**src/rtl/multi_port_fifo_lib.sv**
```systemverilog
// Multi-port circular FIFO: up to IN_NUM writes and OUT_NUM reads per cycle,
// with either backpressure or overwrite-oldest behaviour when full.
module multi_port_fifo_lib #(
   parameter int ENT_NUM   = 8,
   parameter int DATA_SIZE = 32,
   parameter int IN_NUM    = 2,
   parameter int OUT_NUM   = 2,
   parameter int OVERWRITE = 0
) (
   input  logic                         clk,
   input  logic                         rst,
   input  logic [IN_NUM-1:0]            in_vld,
   input  logic [IN_NUM*DATA_SIZE-1:0]  in_data,
   output logic [IN_NUM-1:0]            in_rdy,
   output logic [OUT_NUM-1:0]           out_vld,
   output logic [OUT_NUM*DATA_SIZE-1:0] out_data,
   input  logic [OUT_NUM-1:0]           pick_rdy,
   output logic                         fifo_full,
   output logic                         fifo_empty,
   output logic [$clog2(ENT_NUM):0]     fifo_cnt,
   output logic                         ovf
);

   localparam int PW = $clog2(ENT_NUM);
   localparam int CW = PW + 1;
   localparam int SW = PW + 2;

   logic [DATA_SIZE-1:0] ent [ENT_NUM];
   logic [PW-1:0]        wr_ptr;
   logic [PW-1:0]        rd_ptr;
   logic [CW-1:0]        cnt;

   logic [CW-1:0]        free;
   logic [IN_NUM-1:0]    wr_en;
   logic [OUT_NUM-1:0]   rd_en;
   logic [SW-1:0]        push;
   logic [SW-1:0]        pop;
   logic [SW-1:0]        sum;
   logic [SW-1:0]        excess;
   logic [PW-1:0]        rd_adv;
   logic [CW-1:0]        cnt_nxt;

   // Clamp the raw next occupancy to the storage depth.
   function automatic logic [CW-1:0] sat_cnt(input logic [SW-1:0] raw);
      if (raw > SW'(ENT_NUM))
         return CW'(ENT_NUM);
      else
         return raw[CW-1:0];
   endfunction

   function automatic logic [SW-1:0] excess_of(input logic [SW-1:0] raw);
      if (raw > SW'(ENT_NUM))
         return raw - SW'(ENT_NUM);
      else
         return '0;
   endfunction

   always_comb begin
      free = CW'(ENT_NUM) - cnt;
      for (int i = 0; i < IN_NUM; i++)
         in_rdy[i] = (OVERWRITE != 0) ? 1'b1 : (free > CW'(i));
      // Writes are ignored for as long as reset is held.
      wr_en = in_vld & in_rdy & {IN_NUM{~rst}};
   end

   always_comb begin
      for (int j = 0; j < OUT_NUM; j++) begin
         out_vld[j] = (cnt > CW'(j));
         out_data[j*DATA_SIZE +: DATA_SIZE] = ent[rd_ptr + PW'(j)];
      end
      rd_en = out_vld & pick_rdy;
   end

   always_comb begin
      push = '0;
      for (int i = 0; i < IN_NUM; i++)
         if (wr_en[i]) push = push + SW'(1);
      pop = '0;
      for (int j = 0; j < OUT_NUM; j++)
         if (rd_en[j]) pop = pop + SW'(1);
      sum     = {1'b0, cnt} + push - pop;
      excess  = (OVERWRITE != 0) ? excess_of(sum) : '0;
      rd_adv  = pop[PW-1:0] + excess[PW-1:0];
      cnt_nxt = sat_cnt(sum);
   end

   // In overwrite mode the oldest entries are dropped by advancing rd_ptr past them.
   always_ff @(posedge clk or posedge rst) begin
      if (rst) begin
         wr_ptr <= '0;
         rd_ptr <= '0;
         cnt    <= '0;
         ovf    <= 1'b0;
      end else begin
         wr_ptr <= wr_ptr + push[PW-1:0];
         rd_ptr <= rd_ptr + rd_adv;
         cnt    <= cnt_nxt;
         ovf    <= (excess != '0);
      end
   end

   always_ff @(posedge clk) begin
      for (int i = 0; i < IN_NUM; i++)
         if (wr_en[i]) ent[wr_ptr + PW'(i)] <= in_data[i*DATA_SIZE +: DATA_SIZE];
   end

   assign fifo_cnt   = cnt;
   assign fifo_full  = (cnt == CW'(ENT_NUM));
   assign fifo_empty = (cnt == '0);

endmodule

```
**config.mk**
```make
export PLATFORM = ihp-sg13g2
export DESIGN_NAME = multi_port_fifo_lib
export DESIGN_NICKNAME = d
export VERILOG_FILES = /design/src/rtl/multi_port_fifo_lib.sv
export SDC_FILE = /design/constraint.sdc
export NUM_CORES = 1
export LEC_CHECK = 0
export ABC_AREA = 0
export BUFFER_PORTS_ARGS = -buffer_cell sg13g2_buf_1
export CAP_MARGIN = 10
export CORE_MARGIN = 20
export CORE_UTILIZATION = 55
export DETAILED_ROUTE_END_ITERATION = 7
export PLACE_DENSITY = 0.75
export SKIP_CTS_REPAIR_TIMING = 1
export SLEW_MARGIN = 20
export SYNTH_ARGS = -nofsm -noshare
export SYNTH_HDL_FRONTEND = slang
export SYNTH_SLANG_ARGS = --single-unit
```
**constraint.sdc**
```tcl
create_clock -name clk -period 1.8 [get_ports clk]
set_input_delay 0.36 -clock clk [delete_from_list [all_inputs] [get_ports clk]]
set_output_delay 0.36 -clock clk [all_outputs]
set_load 0.02 [all_outputs]
```
**ihp-sg13g2_excerpts/config.mk**
```make
# Excerpt of ihp-sg13g2/config.mk
# The design's config.mk overrides what is set with ?=.
export DONT_USE_CELLS += \
sg13g2_lgcp_1 \
sg13g2_sighold \
sg13g2_slgcp_1 \
sg13g2_dfrbp_2
export IO_PLACER_V ?= Metal2
export IO_PLACER_H ?= Metal3
export CORE_MARGIN ?= 17.5
export PLACE_DENSITY ?= 0.65
export MIN_ROUTING_LAYER    ?= Metal2
export MAX_ROUTING_LAYER    ?= Metal5
```
**ihp-sg13g2_excerpts/tech.lef**
```lef
# Excerpt of ihp-sg13g2/lef/sg13g2_tech.lef
LAYER Metal2
  TYPE ROUTING ;
  DIRECTION VERTICAL ;
  PITCH 0.48 ;
  WIDTH 0.20 ;
END Metal2
LAYER Metal3
  TYPE ROUTING ;
  DIRECTION HORIZONTAL ;
  PITCH 0.42 ;
  WIDTH 0.20 ;
END Metal3
LAYER Metal4
  TYPE ROUTING ;
  DIRECTION VERTICAL ;
  PITCH 0.48 ;
  WIDTH 0.20 ;
END Metal4
LAYER Metal5
  TYPE ROUTING ;
  DIRECTION HORIZONTAL ;
  PITCH 0.42 ;
  WIDTH 0.20 ;
END Metal5
# Excerpt of ihp-sg13g2/lef/sg13g2_stdcell.lef
SITE CoreSite
  CLASS CORE ;
  SIZE 0.48 BY 3.78 ;
END CoreSite
```
**ihp-sg13g2_excerpts/setRC.tcl**
```tcl
# Excerpt of ihp-sg13g2/setRC.tcl
# kohm/um and pF/um, for estimates until the routed wires are extracted.
set_layer_rc -layer Metal2 -resistance 2.53519E-03 -capacitance 1.69121E-04
set_layer_rc -layer Metal3 -resistance 1.54329E-03 -capacitance 1.82832E-04
set_layer_rc -layer Metal4 -resistance 6.31424E-04 -capacitance 1.66454E-04
set_layer_rc -layer Metal5 -resistance 6.84051E-04 -capacitance 8.57431E-05
set_wire_rc -signal -resistance 2.07259E-03 -capacitance 1.73072E-04
set_wire_rc -clock -resistance 2.48603E-03 -capacitance 1.44812E-04
```
**ihp-sg13g2_excerpts/cells.lib**
```liberty
/* An excerpt, not the whole library; the values are those that the flow read. Cells: for some kinds
   of gate, the type with the most total area after synthesis of run 1. Some cells of the worst
   setup path after synthesis of run 1 are included. Some of that path's arcs have their delay
   table, in full. Where several tables fit an arc's edges, the slowest sets its delay; tables that
   set no delay on this path are left out. Further tables are examples, with their first few index
   points only. Everything else is left out. */
/* ihp-sg13g2/lib/sg13g2_stdcell_typ_1p20V_25C.lib */
library (sg13g2_stdcell_typ_1p20V_25C) {
  delay_model : table_lookup;
  capacitive_load_unit (1,pf);
  leakage_power_unit : "1pW";
  time_unit : "1ns";
  voltage_unit : "1V";
  nom_temperature : 25;
  nom_voltage : 1.2;
  operating_conditions (sg13g2_stdcell_typ_1p20V_25C) {
    process : 1;
    temperature : 25;
    voltage : 1.2;
  }
  power_lut_template (POWER_7x7ds1) {
    variable_1 : input_transition_time;
    variable_2 : total_output_net_capacitance;
  }
  lu_table_template (TIMING_DELAY_7x7ds1) {
    variable_1 : input_net_transition;
    variable_2 : total_output_net_capacitance;
  }
  power_lut_template (passive_POWER_7x1ds1) {
    variable_1 : input_transition_time;
  }
  cell (sg13g2_a21oi_1) {
    area : 9.072;
    cell_leakage_power : 114.477;
    pin (Y) {
      direction : "output";
      function : "!((A1*A2)+B1)";
    }
    pin (A1) {
      direction : "input";
      capacitance : 0.00301392;
      rise_capacitance : 0.00298592;
      fall_capacitance : 0.00304192;
    }
    pin (A2) {
      direction : "input";
      capacitance : 0.00304949;
      rise_capacitance : 0.00309582;
      fall_capacitance : 0.00300316;
    }
    pin (B1) {
      direction : "input";
      capacitance : 0.00287829;
      rise_capacitance : 0.0029488;
      fall_capacitance : 0.00280779;
    }
  }
  cell (sg13g2_and2_1) {
    area : 9.072;
    cell_leakage_power : 137.61;
    pin (X) {
      direction : "output";
      function : "(A*B)";
    }
    pin (A) {
      direction : "input";
      capacitance : 0.00254256;
      rise_capacitance : 0.00254437;
      fall_capacitance : 0.00254074;
    }
    pin (B) {
      direction : "input";
      capacitance : 0.00253612;
      rise_capacitance : 0.0025895;
      fall_capacitance : 0.00248274;
    }
  }
  cell (sg13g2_dfrbpq_1) {
    area : 48.9888;
    cell_leakage_power : 510.516;
    pin (Q) {
      direction : "output";
      function : "IQ";
      timing () {
        related_pin : "CLK";
        timing_sense : non_unate;
        timing_type : rising_edge;
        cell_rise (TIMING_DELAY_7x7ds1) {
          index_1 ("0.0186, 0.0966, 0.174, 0.3294, 0.6408, 1.263, 2.5074");
          index_2 ("0.001, 0.0234, 0.039, 0.0648, 0.108, 0.18, 0.3");
          values ( \
            "0.156312, 0.221556, 0.264872, 0.336742, 0.456284, 0.655461, 0.98727", \
            "0.193883, 0.259702, 0.303134, 0.374646, 0.494267, 0.693571, 1.02603", \
            "0.219552, 0.28525, 0.328671, 0.400172, 0.519756, 0.718981, 1.05283", \
            "0.258003, 0.323679, 0.367198, 0.438686, 0.558207, 0.75734, 1.0894", \
            "0.313349, 0.378983, 0.422406, 0.494019, 0.613563, 0.812697, 1.14462", \
            "0.389671, 0.455303, 0.498808, 0.570266, 0.689911, 0.889149, 1.22102", \
            "0.492522, 0.55849, 0.601935, 0.673454, 0.793027, 0.992345, 1.32417" \
          );
        }
      }
    }
    pin (CLK) {
      direction : "input";
      capacitance : 0.00276968;
      rise_capacitance : 0.00296935;
      fall_capacitance : 0.00253673;
      internal_power () {
        rise_power (passive_POWER_7x1ds1) {
          index_1 ("0.0186, 0.0966");
          values ( \
            "0.0110468, 0.0106605" \
          );
        }
      }
    }
    pin (D) {
      direction : "input";
      capacitance : 0.00141962;
      rise_capacitance : 0.00140953;
      fall_capacitance : 0.00142972;
    }
    pin (RESET_B) {
      direction : "input";
      capacitance : 0.00508666;
      rise_capacitance : 0.00509659;
      fall_capacitance : 0.00507838;
    }
    ff (IQ,IQN) {
      clear : "RESET_B'";
      clocked_on : "CLK";
      next_state : "D";
    }
  }
  cell (sg13g2_mux2_1) {
    area : 18.144;
    cell_leakage_power : 246.339;
    pin (X) {
      direction : "output";
      function : "(!S*A0)+(S*A1)";
      internal_power () {
        related_pin : "S";
        rise_power (POWER_7x7ds1) {
          index_1 ("0.0186, 0.0966");
          index_2 ("0.001, 0.0234, 0.039");
          values ( \
            "0.00907677, 0.00945737, 0.00948487", \
            "0.00898543, 0.00934673, 0.00940513" \
          );
        }
      }
    }
    pin (A0) {
      direction : "input";
      capacitance : 0.00278055;
      rise_capacitance : 0.00282301;
      fall_capacitance : 0.00273808;
    }
    pin (A1) {
      direction : "input";
      capacitance : 0.00288461;
      rise_capacitance : 0.0029269;
      fall_capacitance : 0.00284232;
    }
    pin (S) {
      direction : "input";
      capacitance : 0.00505031;
      rise_capacitance : 0.00509659;
      fall_capacitance : 0.00500403;
    }
  }
  cell (sg13g2_mux4_1) {
    area : 38.1024;
    pin (X) {
      direction : "output";
      function : "(A0*(!S0*!S1))+(A1*(S0*!S1))+(A2*(!S0*S1))+(A3*(S0*S1))";
      timing () {
        related_pin : "S0";
        timing_sense : negative_unate;
        timing_type : combinational;
        when : "(A2 * !A3 * S1)";
        cell_fall (TIMING_DELAY_7x7ds1) {
          index_1 ("0.0186, 0.0966, 0.174, 0.3294, 0.6408, 1.263, 2.5074");
          index_2 ("0.001, 0.0234, 0.039, 0.0648, 0.108, 0.18, 0.3");
          values ( \
            "0.194835, 0.275779, 0.316005, 0.376246, 0.473544, 0.633285, 0.898353", \
            "0.234428, 0.315231, 0.355565, 0.416041, 0.513167, 0.672991, 0.938279", \
            "0.259685, 0.3404, 0.380296, 0.440952, 0.538142, 0.697789, 0.963171", \
            "0.296848, 0.377372, 0.417106, 0.477745, 0.574825, 0.734406, 0.999884", \
            "0.352369, 0.433161, 0.472763, 0.533236, 0.630368, 0.789764, 1.05485", \
            "0.432988, 0.514317, 0.554269, 0.61458, 0.711835, 0.871289, 1.13639", \
            "0.545097, 0.628162, 0.66899, 0.729649, 0.827378, 0.987331, 1.25271" \
          );
        }
      }
    }
    pin (A0) {
      direction : "input";
      capacitance : 0.0027824;
      rise_capacitance : 0.00282588;
      fall_capacitance : 0.00273892;
    }
    pin (A1) {
      direction : "input";
      capacitance : 0.00275974;
      rise_capacitance : 0.00280055;
      fall_capacitance : 0.00271894;
    }
    pin (A2) {
      direction : "input";
      capacitance : 0.00278105;
      rise_capacitance : 0.0028228;
      fall_capacitance : 0.0027393;
    }
    pin (A3) {
      direction : "input";
      capacitance : 0.00284281;
      rise_capacitance : 0.00288339;
      fall_capacitance : 0.00280222;
    }
    pin (S0) {
      direction : "input";
      capacitance : 0.00824878;
      rise_capacitance : 0.00983066;
      fall_capacitance : 0.0066669;
    }
    pin (S1) {
      direction : "input";
      capacitance : 0.00501805;
      rise_capacitance : 0.0050733;
      fall_capacitance : 0.0049628;
    }
  }
  cell (sg13g2_nor2_1) {
    area : 7.2576;
    cell_leakage_power : 82.9235;
    pin (Y) {
      direction : "output";
      function : "!(A+B)";
    }
    pin (A) {
      direction : "input";
      capacitance : 0.00304068;
      rise_capacitance : 0.00301218;
      fall_capacitance : 0.00306918;
    }
    pin (B) {
      direction : "input";
      capacitance : 0.00291906;
      rise_capacitance : 0.00299277;
      fall_capacitance : 0.00284534;
    }
  }
}
```
=== The excerpt's cells in the synthesized netlist of run 1 ===
{| class="wikitable"
|+ Cells by type
! cell type !! number !! area of all instances (um^2)
|-
| dfrbpq_1 || 266 || 13,031.0
|-
| mux2_1 || 434 || 7,874.5
|-
| mux4_1 || 64 || 2,438.6
|-
| a21oi_1 || 243 || 2,204.5
|-
| and2_1 || 138 || 1,251.9
|-
| nor2_1 || 107 || 776.6
|-
| other types (34) || 404 || 4,063.9
|-
| total || 1,656 || 31,640.9
|}

=== Slew, load and delay along the worst setup path after synthesis of run 1 ===
OpenSTA, ideal clock, no wires.

* Kind: flip-flop to output port
* Clock arrival at the launching flip-flop: 0.0000 ns

{| class="wikitable"
|+ Arcs
! cell type !! timing arc !! transitions !! input transition (ns) !! output load (pF) !! cell delay (ns) !! arrival at the output (ns)
|-
| dfrbpq_1 || CLK -> Q || rise -> rise || 0.0000 || 0.0023 || 0.1511 || 0.1511
|-
| buf_1 || A -> X || rise -> rise || 0.0221 || 0.0056 || 0.0646 || 0.2157
|-
| buf_2 || A -> X || rise -> rise || 0.0331 || 0.0765 || 0.1750 || 0.3907
|-
| buf_1 || A -> X || rise -> rise || 0.1641 || 0.0983 || 0.3767 || 0.7675
|-
| mux4_1 || S0 -> X || rise -> fall || 0.4061 || 0.0200 || 0.3789 || 1.1464
|}

* Arrival: 1.1464 ns
* Required time: 1.4400 ns
* Setup slack: 0.2936 ns

==> results of run 1 <==
-- worst max-delay path: stages (launching register included) --
cell	delay [ns]
dfrbpq_2	0.21
buf_8	0.10
buf_4	0.13
buf_8	0.10
mux2_1	0.19
mux4_1	0.22
buf_2	0.11
-- flip-flops by register name, indices dropped and copies added, names as in the netlist --
register  cells
ent         256
fifo_cnt      4
rd_ptr        3
wr_ptr        3
-- routing by layer --
metal | track usage | routed length [um]
Metal5 | 0 | 45
Metal4 | 0.00281 | 2340
Metal3 | 0.180 | 30200
Metal2 | 0.269 | 35000
-- path summary, 6_finish.rpt --
path                                              end  slack, ns  cells past startpoint
worst max-delay path                      out_data[2]       0.05                      6
worst min-delay path             ent[0][23]$_DFFE_PP_       0.32                      3
worst max register to register    ent[0][9]$_DFFE_PP_       0.09                      8
worst min register to register    ent[1][9]$_DFFE_PP_       0.33                      2
max in group asynchronous         wr_ptr[1]$_DFF_PP0_       1.10                      3
min in group asynchronous       fifo_cnt[3]$_DFF_PP0_       0.46                      2
-- metrics by stage --
stage,instances,util,area (sq um),worst slack (ns)
finish,2101,0.657,36900,0.0532
global route,2101,0.657,36900,-0.0426
detailed placement,2047,0.608,34100,0.0614
CTS,2097,0.645,36200,-0.191
global placement,2047,0.608,34100,0.0908
floorplan,1911,-,33500,0.294
-- logic make-up (layout without fill, tap and decap cells) --
logic type | after synthesis | after routing
multiplexers | 498 | 498
AO/OA/AOI/OAI | 303 | 303
flip-flops | 266 | 266
XOR/XNOR | 10 | 10
AND/OR/NAND/NOR | 343 | 343
other | 2 | 257
buffers and inverters | 234 | 424
-- placed cells by master (no fill, tap or decap), types with 4 or more instances in the layout --
cell | Yosys | routed
inv_1 | 9 | 9
dfrbpq_1 | 266 | 264
mux2_2 | 0 | 6
nand2_1 | 53 | 52
o21ai_1 | 40 | 40
a221oi_1 | 5 | 5
buf_2 | 65 | 99
buf_1 | 103 | 197
xnor2_1 | 9 | 9
mux2_1 | 434 | 428
nor2b_1 | 10 | 9
a22oi_1 | 10 | 10
buf_16 | 2 | 43
nor4_1 | 4 | 4
buf_4 | 38 | 34
nor2_1 | 107 | 107
nand2b_1 | 4 | 4
a21oi_1 | 243 | 241
and2_1 | 138 | 138
tiehi | 1 | 256
mux4_1 | 64 | 64
buf_8 | 16 | 41
-- cell type report --
| cell class | instances | area, sq um | share of cell area |
|---|---|---|---|
| flip-flops and latches | 266 | 13000 | 0.353 |
| tie cells | 257 | 1870 | 0.0505 |
| repair buffers | 364 | 3670 | 0.0994 |
| multi-input cells | 1154 | 16200 | 0.439 |
| inverters | 10 | 59.9 | 0.00162 |
| clock buffers | 50 | 2070 | 0.0561 |
-- power by group through the flow --
stage | sequential [mW] | combinational (mW) | clock (mW)
detailed placement | 13.4 | 13.8 | 0
CTS | 13.3 | 13.9 | 5.53
global route | 13.6 | 16.2 | 5.75
finish | 13.4 | 15.2 | 5.55
global placement | 13.3 | 13.5 | 0
floorplan | 12.9 | 10.8 | 0
==> results by group, run 1 <==
Die
  – # Taps: 0
  – Die ar.: about 80000 sq um
  – Initial core utilization: 0.564
  – Height of the chip: 280 um
  – # IOs: 145
  – CORE AREA: 56100 sq um
  – Row count: between 60 and 70
  – Die X: 280 um

Synth
  – Synth Cell Area: 31600 sq um
  – Cell taking the most area after synthesis: dfrbpq_1
  – Mux contribution to synthesized area: 0.326
  – Synth Warn #: 1
  – Top post-synthesis cells by area: dfrbpq_1, mux2_1, mux4_1, a21oi_1, and2_1
  – Simple-gate share of the synthesized area: 0.0918
  – Count leader, synth: mux2_1
  – Compound-Gate Fraction of Synth Area: 0.0890
  – Ys flop type: dfrbpq_1
  – Post-synth cell types: 40
  – Average cell area after synthesis: 19.1 sq um
  – Post-synth top area share: 0.412
  – Cells after Synth: 1656
  – Top cells by count, synth: mux2_1, dfrbpq_1, a21oi_1
  – Synthesis-stage register bit count: 266
  – XOR/XNOR Fraction of Synth Area: 0.00459
  – Main combinational cell family by area after synthesis: multiplexers
  – Register area share after synthesis: 0.412

Route
  – Vias per cell: 6.28
  – Initial DRC count: just over 700
  – Vias: 13200
  – Post-DRT Antenna Nets: 0
  – 1st-pass router iterations: 4
  – Drt wl/cell: 32.1 um
  – DRT Wirelength: 67500 um
  – # DRC: 0

Cells and area
  – Nets@finish: roughly 2200
  – Layout cell share with drive strength beyond 1: 0.115
  – Area grow syn2layout: 16.6%
  – Fillers: approximately 2600
  – # diodes: 0

Worst setup path
  – Critical Path AT: around 1.4 ns
  – CP Class: reg -> out
  – Req. time, crit path: 1.44 ns
  – CP Capture Type: output port
  – Critical Path Start: rd_ptr[1]$_DFF_PP0_
  – RR Startpoint: fifo_cnt[3]$_DFF_PP0_
  – Critical Path Source Type: flop
  – CP Max Fanout: 8

STA
  – Clock skew: roughly 0.0078 ns
  – Final hold slack: 0.318 ns
  – Total Neg Setup Slack: 0 ns
  – Max Transition Viols Final: 0
  – Final hold vios: 0
  – Slew at the pin closest to its max-slew limit: 0.316 ns
  – Pins over their fanout limit: 0
  – Final cycle utilization of the critical path: 0.970
  – Final-report setup violation count: 0
  – Fmax: 572 MHz
  – RSZ-0062 raised after global routing: yes
  – Slew headroom: 0.874
  – Min Tclk post-route: 1.75 ns

Placed design
  – HPWL Detailed: around 51000 um
  – Port bufs: ~140
  – Routability cong.: 0.497

GRT
  – Total track usage: 0.111
  – First-pass GRT wire length: a little over 100000 um
  – Largest net degree at the start of global routing: 9
  – Total grt overflow: 0
  – Vias in the first global route: 13700
  – Initial antenna violation count: 0

Run status
  – Status: complete, no violations

Clock network
  – Max Buffers Root-to-Sink: 3
  – Clk Latency, worst-skew pair: 0.31 ns
  – Reg clk slew, reported paths: 0.03 ns
  – CTS H-tree lvls: 3
  – CTS sink cnt: 266
  – TritonCTS clock tree: built
  – Root Buffer: buf_8
  – Number of buffers created by CTS: 43

Pwr
  – Switching Share: 0.287
  – Design Power: 34.1 mW
  – Peak supply drop: 15.3 mV
  – Pwr dens: around 920 nW/um^2
  – Net Switching: roughly 9.8 mW
  – Logic pwr share: 0.445
  – Int Power: 24.3 mW
  – Sequential power share: 0.392
  – Leakage: 1480 nW
  – Clock share of power: 0.163

Hold path
  – Worst hold path class: in -> reg
  – Worst Hold Launch: in_data[55]

Run
  – Maximum Capacitance Violations: 0
(Power assumes the default switching activity.)
==> run 2: changes to the inputs <==
--- a/config.mk
+++ b/config.mk
@@ -8,10 +8,8 @@
 export ABC_AREA = 0
 export BUFFER_PORTS_ARGS = -buffer_cell sg13g2_buf_1
 export CAP_MARGIN = 10
-export CORE_MARGIN = 20
-export CORE_UTILIZATION = 55
+export CORE_UTILIZATION = 40
 export DETAILED_ROUTE_END_ITERATION = 7
-export PLACE_DENSITY = 0.75
 export SKIP_CTS_REPAIR_TIMING = 1
 export SLEW_MARGIN = 20
 export SYNTH_ARGS = -nofsm -noshare
==> constraint.sdc (replaced) <==
create_clock -name clk -period 1.9 [get_ports clk]
set_input_delay 0.38 -clock clk [delete_from_list [all_inputs] [get_ports clk]]
set_output_delay 0.38 -clock clk [all_outputs]
set_load 0.02 [all_outputs]
==> run 2 against run 1 <==
Against the previous run: critical path depth is 2 higher; sequential cell count is the same; power is 6.4% lower; die area increased by 28%; non-clock buffer count is 8 lower; sequential share of layout area up 0.39 points; critical path type unchanged; critical endpoint is now out_data[22]; highest routed layer is now Metal4.
==> results by group, run 2 (synthesized netlist as in run 1, its figures left out) <==
Run status
  – Status: complete, no violations

Die
  – # IOs: 145
  – CORE AREA: 78500 sq um
  – # Taps: 0
  – Die X: 316 um
  – Row count: 74
  – Die ar.: ~100000 sq um
  – Height of the chip: between 300 and 400 um
  – Initial core utilization: 0.403

STA
  – Min Tclk post-route: 1.81 ns
  – Slew headroom: 0.840
  – Final-report setup violation count: 0
  – RSZ-0062 raised after global routing: yes
  – Max Transition Viols Final: 0
  – Slew at the pin closest to its max-slew limit: 0.401 ns
  – Clock skew: between 0.006 and 0.007 ns
  – Final hold vios: 0
  – Total Neg Setup Slack: 0 ns
  – Pins over their fanout limit: 0
  – Final cycle utilization of the critical path: 0.951
  – Fmax: 553 MHz

Route
  – DRT Wirelength: ~71000 um
  – Vias per cell: 6.17
  – Initial DRC count: around 620
  – 1st-pass router iterations: 4
  – Vias: 12900
  – # DRC: 0
  – Post-DRT Antenna Nets: 0
  – Drt wl/cell: 33.8 um

GRT
  – Total grt overflow: 0
  – Metal3 Use GR: 0.159
  – Vias in the first global route: between 10000 and 15000
  – Largest net degree at the start of global routing: 9
  – Total track usage: 0.0922
  – GRT Metal2 Usage: 0.213
  – Metal4 usage: 0.000342
  – Global route hottest layer: Metal2
  – First-pass GRT wire length: 106000 um
  – Initial antenna violation count: 0

Clock network
  – Root Buffer: buf_16
  – CTS H-tree lvls: 3
  – Clk Latency, worst-skew pair: ~0.27 ns
  – CTS sink cnt: between 200 and 300
  – Max Buffers Root-to-Sink: 3
  – Reg clk slew, reported paths: around 0.03 ns
  – Number of buffers created by CTS: 43
  – TritonCTS clock tree: built

Worst setup path
  – CP Max Fanout: 8
  – CP Capture Type: output port
  – CP Class: reg -> out
  – Critical Path Source Type: flop
  – Critical Path AT: 1.43 ns
  – Req. time, crit path: 1.52 ns

Cells and area
  – Most frequent cells in the layout: mux2_1, dfrbpq_1, tiehi, a21oi_1, buf_1
  – Most common cell after layout, fill and taps aside: mux2_1
  – Largest Register: ent
  – Max reg flops: 256
  – Layout cell share with drive strength beyond 1: 0.0898
  – # diodes: 0
  – Final Util: 0.465
  – Area grow syn2layout: 15.4%
  – Fillers: roughly 4500
  – Filler-free cell count of the finished design: 2093
  – Finished Cell Area: between 30000 and 40000 sq um
  – Nets@finish: about 2200

Placed design
  – HPWL Detailed: 54500 um
  – Routability cong.: ~0.49
  – Cell Area, Placed: 34000 sq um
  – Port bufs: 143
  – Dpl cells: 2039

Pwr
  – Leakage: between 2000 and 3000 nW
  – Clock share of power: 0.179
  – Net Switching: 9.36 mW
  – Switching Share: 0.293
  – Logic pwr share: 0.424
  – Peak supply drop: roughly 8.4 mV
  – Pwr dens: 874 nW/um^2
  – Design Power: 31.9 mW
  – Sequential power share: 0.397
  – Int Power: 22.5 mW

Hold path
  – Worst hold path class: reg -> reg

Run
  – Maximum Capacitance Violations: 0
-- run 2: cell count changes in the layout (fill, tap and decap cells not counted), moves of 5 or more --
cell,change
buf_16,+7
buf_4,-5
buf_2,-18
buf_1,+40
mux2_2,-5
mux2_1,+5
buf_8,-32
-- run 2: cell type report --
| class | instances | area (sq um) | share of cell area |
|---|---|---|---|
| sequential | 266 | 13000 | 0.357 |
| clock buffer | 50 | 2270 | 0.0621 |
| timing repair buffer | 356 | 3090 | 0.0846 |
| inverter | 10 | 61.7 | 0.00169 |
| tie | 257 | 1870 | 0.0511 |
| multi-input combinational | 1154 | 16200 | 0.443 |
-- run 2: per-layer routing --
metal	vias to the layer above	routed length, um
Metal5	-	0
Metal2	6004	35900
Metal4	0	1340
Metal3	199	33400
Metal1	6714	-
-- run 2: worst paths after layout --
kind / slack, ns / end / depth (start not counted) / start
setup / recovery: 0.09 / out_data[22] / 8 / rd_ptr[1]$_DFF_PP0_
hold / removal: 0.33 / ent[3][8]$_DFFE_PP_ / 2 / ent[3][8]$_DFFE_PP_
setup reg to reg: 0.19 / ent[7][22]$_DFFE_PP_ / 8 / fifo_cnt[3]$_DFF_PP0_
hold reg to reg: 0.33 / ent[3][8]$_DFFE_PP_ / 2 / ent[3][8]$_DFFE_PP_
max in group asynchronous: 1.12 / wr_ptr[2]$_DFF_PP0_ / 3 / rst
min in group asynchronous: 0.52 / fifo_cnt[2]$_DFF_PP0_ / 2 / rst
-- run 2: power groups by stage --
stage / Clock (mW) / Combinational (mW) / Sequential (mW)
6_report: 5.71 / 13.5 / 12.7
4_1_cts: 5.71 / 13.3 / 12.7
5_1_grt: 5.93 / 14.5 / 12.9
3_3_place_gp: 0 / 13.0 / 12.6
2_1_floorplan: 0 / 10.2 / 12.2
3_5_place_dp: 0 / 13.2 / 12.7
-- run 2: metrics by stage --
step / setup slack, ns / hold slack, ns
final: 0.0922 / 0.331
after global routing: -0.0316 / 0.354
after global placement: 0.106 / 0.318
after CTS: -0.240 / 0.333
after floorplan: 0.374 / 0.307
after detailed placement: 0.0863 / 0.326
-- run 2: worst max-delay path, stage by stage (launching register included) --
cell and delay [ns]:
dfrbpq_2 0.26, buf_1 0.12, buf_8 0.09, buf_4 0.13, mux2_1 0.18, nor2_1 0.06
a21oi_1 0.04, mux2_2 0.16, buf_2 0.11
==> run 3: changes to the inputs <==
==> constraint.sdc (replaced) <==
create_clock -name clk -period 1.87 [get_ports clk]
set_input_delay 0.374 -clock clk [delete_from_list [all_inputs] [get_ports clk]]
set_output_delay 0.374 -clock clk [all_outputs]
set_load 0.02 [all_outputs]
==> run 3 against run 2 <==
Against the previous run: global-route usage barely moved; sequential power barely moved; register-to-register slack got worse by 0.02 ns; worst setup slack got worse by 0.021 ns; non-clock buffer count fell by 9; die area did not move; cell count fell by 0.43%; sequential cell count did not move; routed wire length fell by 0.17%; clock skew rose by 0.0017 ns; first-iteration DRC count rose by 12%; largest cell class unchanged.
==> results by group, run 3 (synthesized netlist as in run 1, its figures left out) <==
Cells and area
  – Max reg flops: 256
  – # diodes: 0
  – Final Util: 0.465
  – Most common cell after layout, fill and taps aside: mux2_1
  – Fillers: 4505
  – Largest Register: ent
  – Layout cell share with drive strength beyond 1: 0.0869
  – Most frequent cells in the layout: mux2_1, dfrbpq_1, tiehi, a21oi_1, buf_1
  – Nets@finish: 2149
  – Area grow syn2layout: 15.4%
  – Finished Cell Area: 36500 sq um

Die
  – CORE AREA: 78500 sq um
  – Row count: 74
  – Die ar.: about 100000 sq um
  – Initial core utilization: 0.403
  – Die X: between 300 and 400 um
  – # IOs: 145
  – Height of the chip: around 320 um
  – # Taps: 0

Placed design
  – Cell Area, Placed: 34000 sq um
  – Setup WS pre-CTS: about 0.017 ns
  – HPWL Detailed: 53900 um
  – Routability cong.: 0.489
  – Port bufs: 143

Route
  – Drt wl/cell: 33.9 um
  – 1st-pass router iterations: 5
  – Post-DRT Antenna Nets: 0
  – # DRC: 0
  – Metal3 WL: between 30000 and 40000 um
  – DRT Wirelength: a little over 70000 um
  – Metal4 WL: 2640 um
  – Vias per cell: 6.29
  – Vias: about 13000
  – Initial DRC count: 699
  – Wl on Metal2: 34800 um

Worst setup path
  – Crit-path most repeated cell: buf_4
  – Critical Path AT: 1.43 ns
  – Critical-path cell list: buf_4 -> buf_4 -> buf_4 -> mux2_1 -> mux4_1 -> buf_1
  – Worst path max stage delay: 0.22 ns
  – Critical Path Source Type: flop
  – Req. time, crit path: 1.50 ns
  – R2r setup slk: 0.17 ns
  – CP Capture Type: output port
  – CP Max Fanout: 8
  – Slowest cell on crit path: mux4_1
  – CP Class: reg -> out

GRT
  – Total grt overflow: 0
  – Initial antenna violation count: 0
  – Total track usage: 0.0917
  – First-pass GRT wire length: 105000 um
  – Largest net degree at the start of global routing: 9
  – Vias in the first global route: 13600

Clock network
  – Root Buffer: buf_16
  – CTS sink cnt: 266
  – TritonCTS clock tree: built
  – Reg clk slew, reported paths: about 0.02 ns
  – Max Buffers Root-to-Sink: 3
  – Clk Latency, worst-skew pair: 0.27 ns
  – CTS H-tree lvls: 3
  – Number of buffers created by CTS: 43

STA
  – Final-report setup violation count: 0
  – Pins over their fanout limit: 0
  – Final cycle utilization of the critical path: 0.962
  – Setup WS post-layout: 0.0709 ns
  – RSZ-0062 raised after global routing: yes
  – Fmax: 556 MHz
  – Min Tclk post-route: 1.80 ns
  – Slew headroom: 0.855
  – Final hold slack: around 0.33 ns
  – Final hold vios: 0
  – Max Transition Viols Final: 0
  – Slew at the pin closest to its max-slew limit: approximately 0.36 ns
  – Clock skew: 0.00796 ns

Run status
  – Status: complete, no violations

Run
  – Maximum Capacitance Violations: 0

Pwr
  – Peak supply drop: roughly 9.9 mV
  – Leakage: 2870 nW
  – Pwr dens: 889 nW/um^2
  – Design Power: around 32 mW

Hold path
  – Worst hold path class: reg -> reg
[run 3: cell count changes in the layout (fill, tap and decap cells not counted), moves of 2 or more]
cell	previous run	this run
buf_8	9	12
buf_2	81	69
dfrbpq_2	2	0
dfrbpq_1	264	266
buf_4	29	36
buf_1	237	230
[run 3: area by class of cell]
| class | instances | area [sq um] | area share |
|---|---|---|---|
| tie cells | 257 | 1870 | 0.0511 |
| clock buffers | 50 | 2270 | 0.0621 |
| inverters | 10 | 59.9 | 0.00164 |
| flip-flops and latches | 266 | 13000 | 0.357 |
| repair buffers | 347 | 3100 | 0.0849 |
| multi-input cells | 1154 | 16200 | 0.443 |
[run 3: worst paths after layout]
kind,startpoint,to,depth (start not counted)
hold / removal,ent[1][1]$_DFFE_PP_,ent[1][1]$_DFFE_PP_,2
min in group asynchronous,rst,fifo_cnt[1]$_DFF_PP0_,2
hold reg to reg,ent[1][1]$_DFFE_PP_,ent[1][1]$_DFFE_PP_,2
max in group asynchronous,rst,rd_ptr[0]$_DFF_PP0_,3
setup reg to reg,fifo_cnt[3]$_DFF_PP0_,ent[4][2]$_DFFE_PP_,8
setup / recovery,rd_ptr[1]$_DFF_PP0_,out_data[26],6
[run 3: report_power, final]
group	internal (mW)	switching [mW]	total, mW
Sequential	11.6	1.24	12.8
Clock	3.89	1.91	5.79
Combinational	7.50	6.34	13.8
[run 3: per-layer routing]
metal | GRT usage | up-vias | share of wire
Metal4 | 0.00162 | 2 | 0.037
Metal5 | 0 | - | 0.000085
Metal3 | 0.155 | 311 | 0.47
Metal1 | - | 6697 | -
Metal2 | 0.215 | 6106 | 0.49
[run 3: worst max-delay path, delay by kind of cell, from the launching register on]
| kind | cells | cell delay, ns |
|---|---|---|
| buffers and inverters | 4 | 0.56 |
| muxes | 2 | 0.40 |
| DFF | 1 | 0.21 |
[run 3: per-stage QoR]
step | instances | TNS, ns
global route | 2084 | -0.0960
CTS | 2083 | -1.76
finish | 2084 | 0
global placement | 2033 | 0
floorplan | 1911 | 0
detailed placement | 2033 | 0
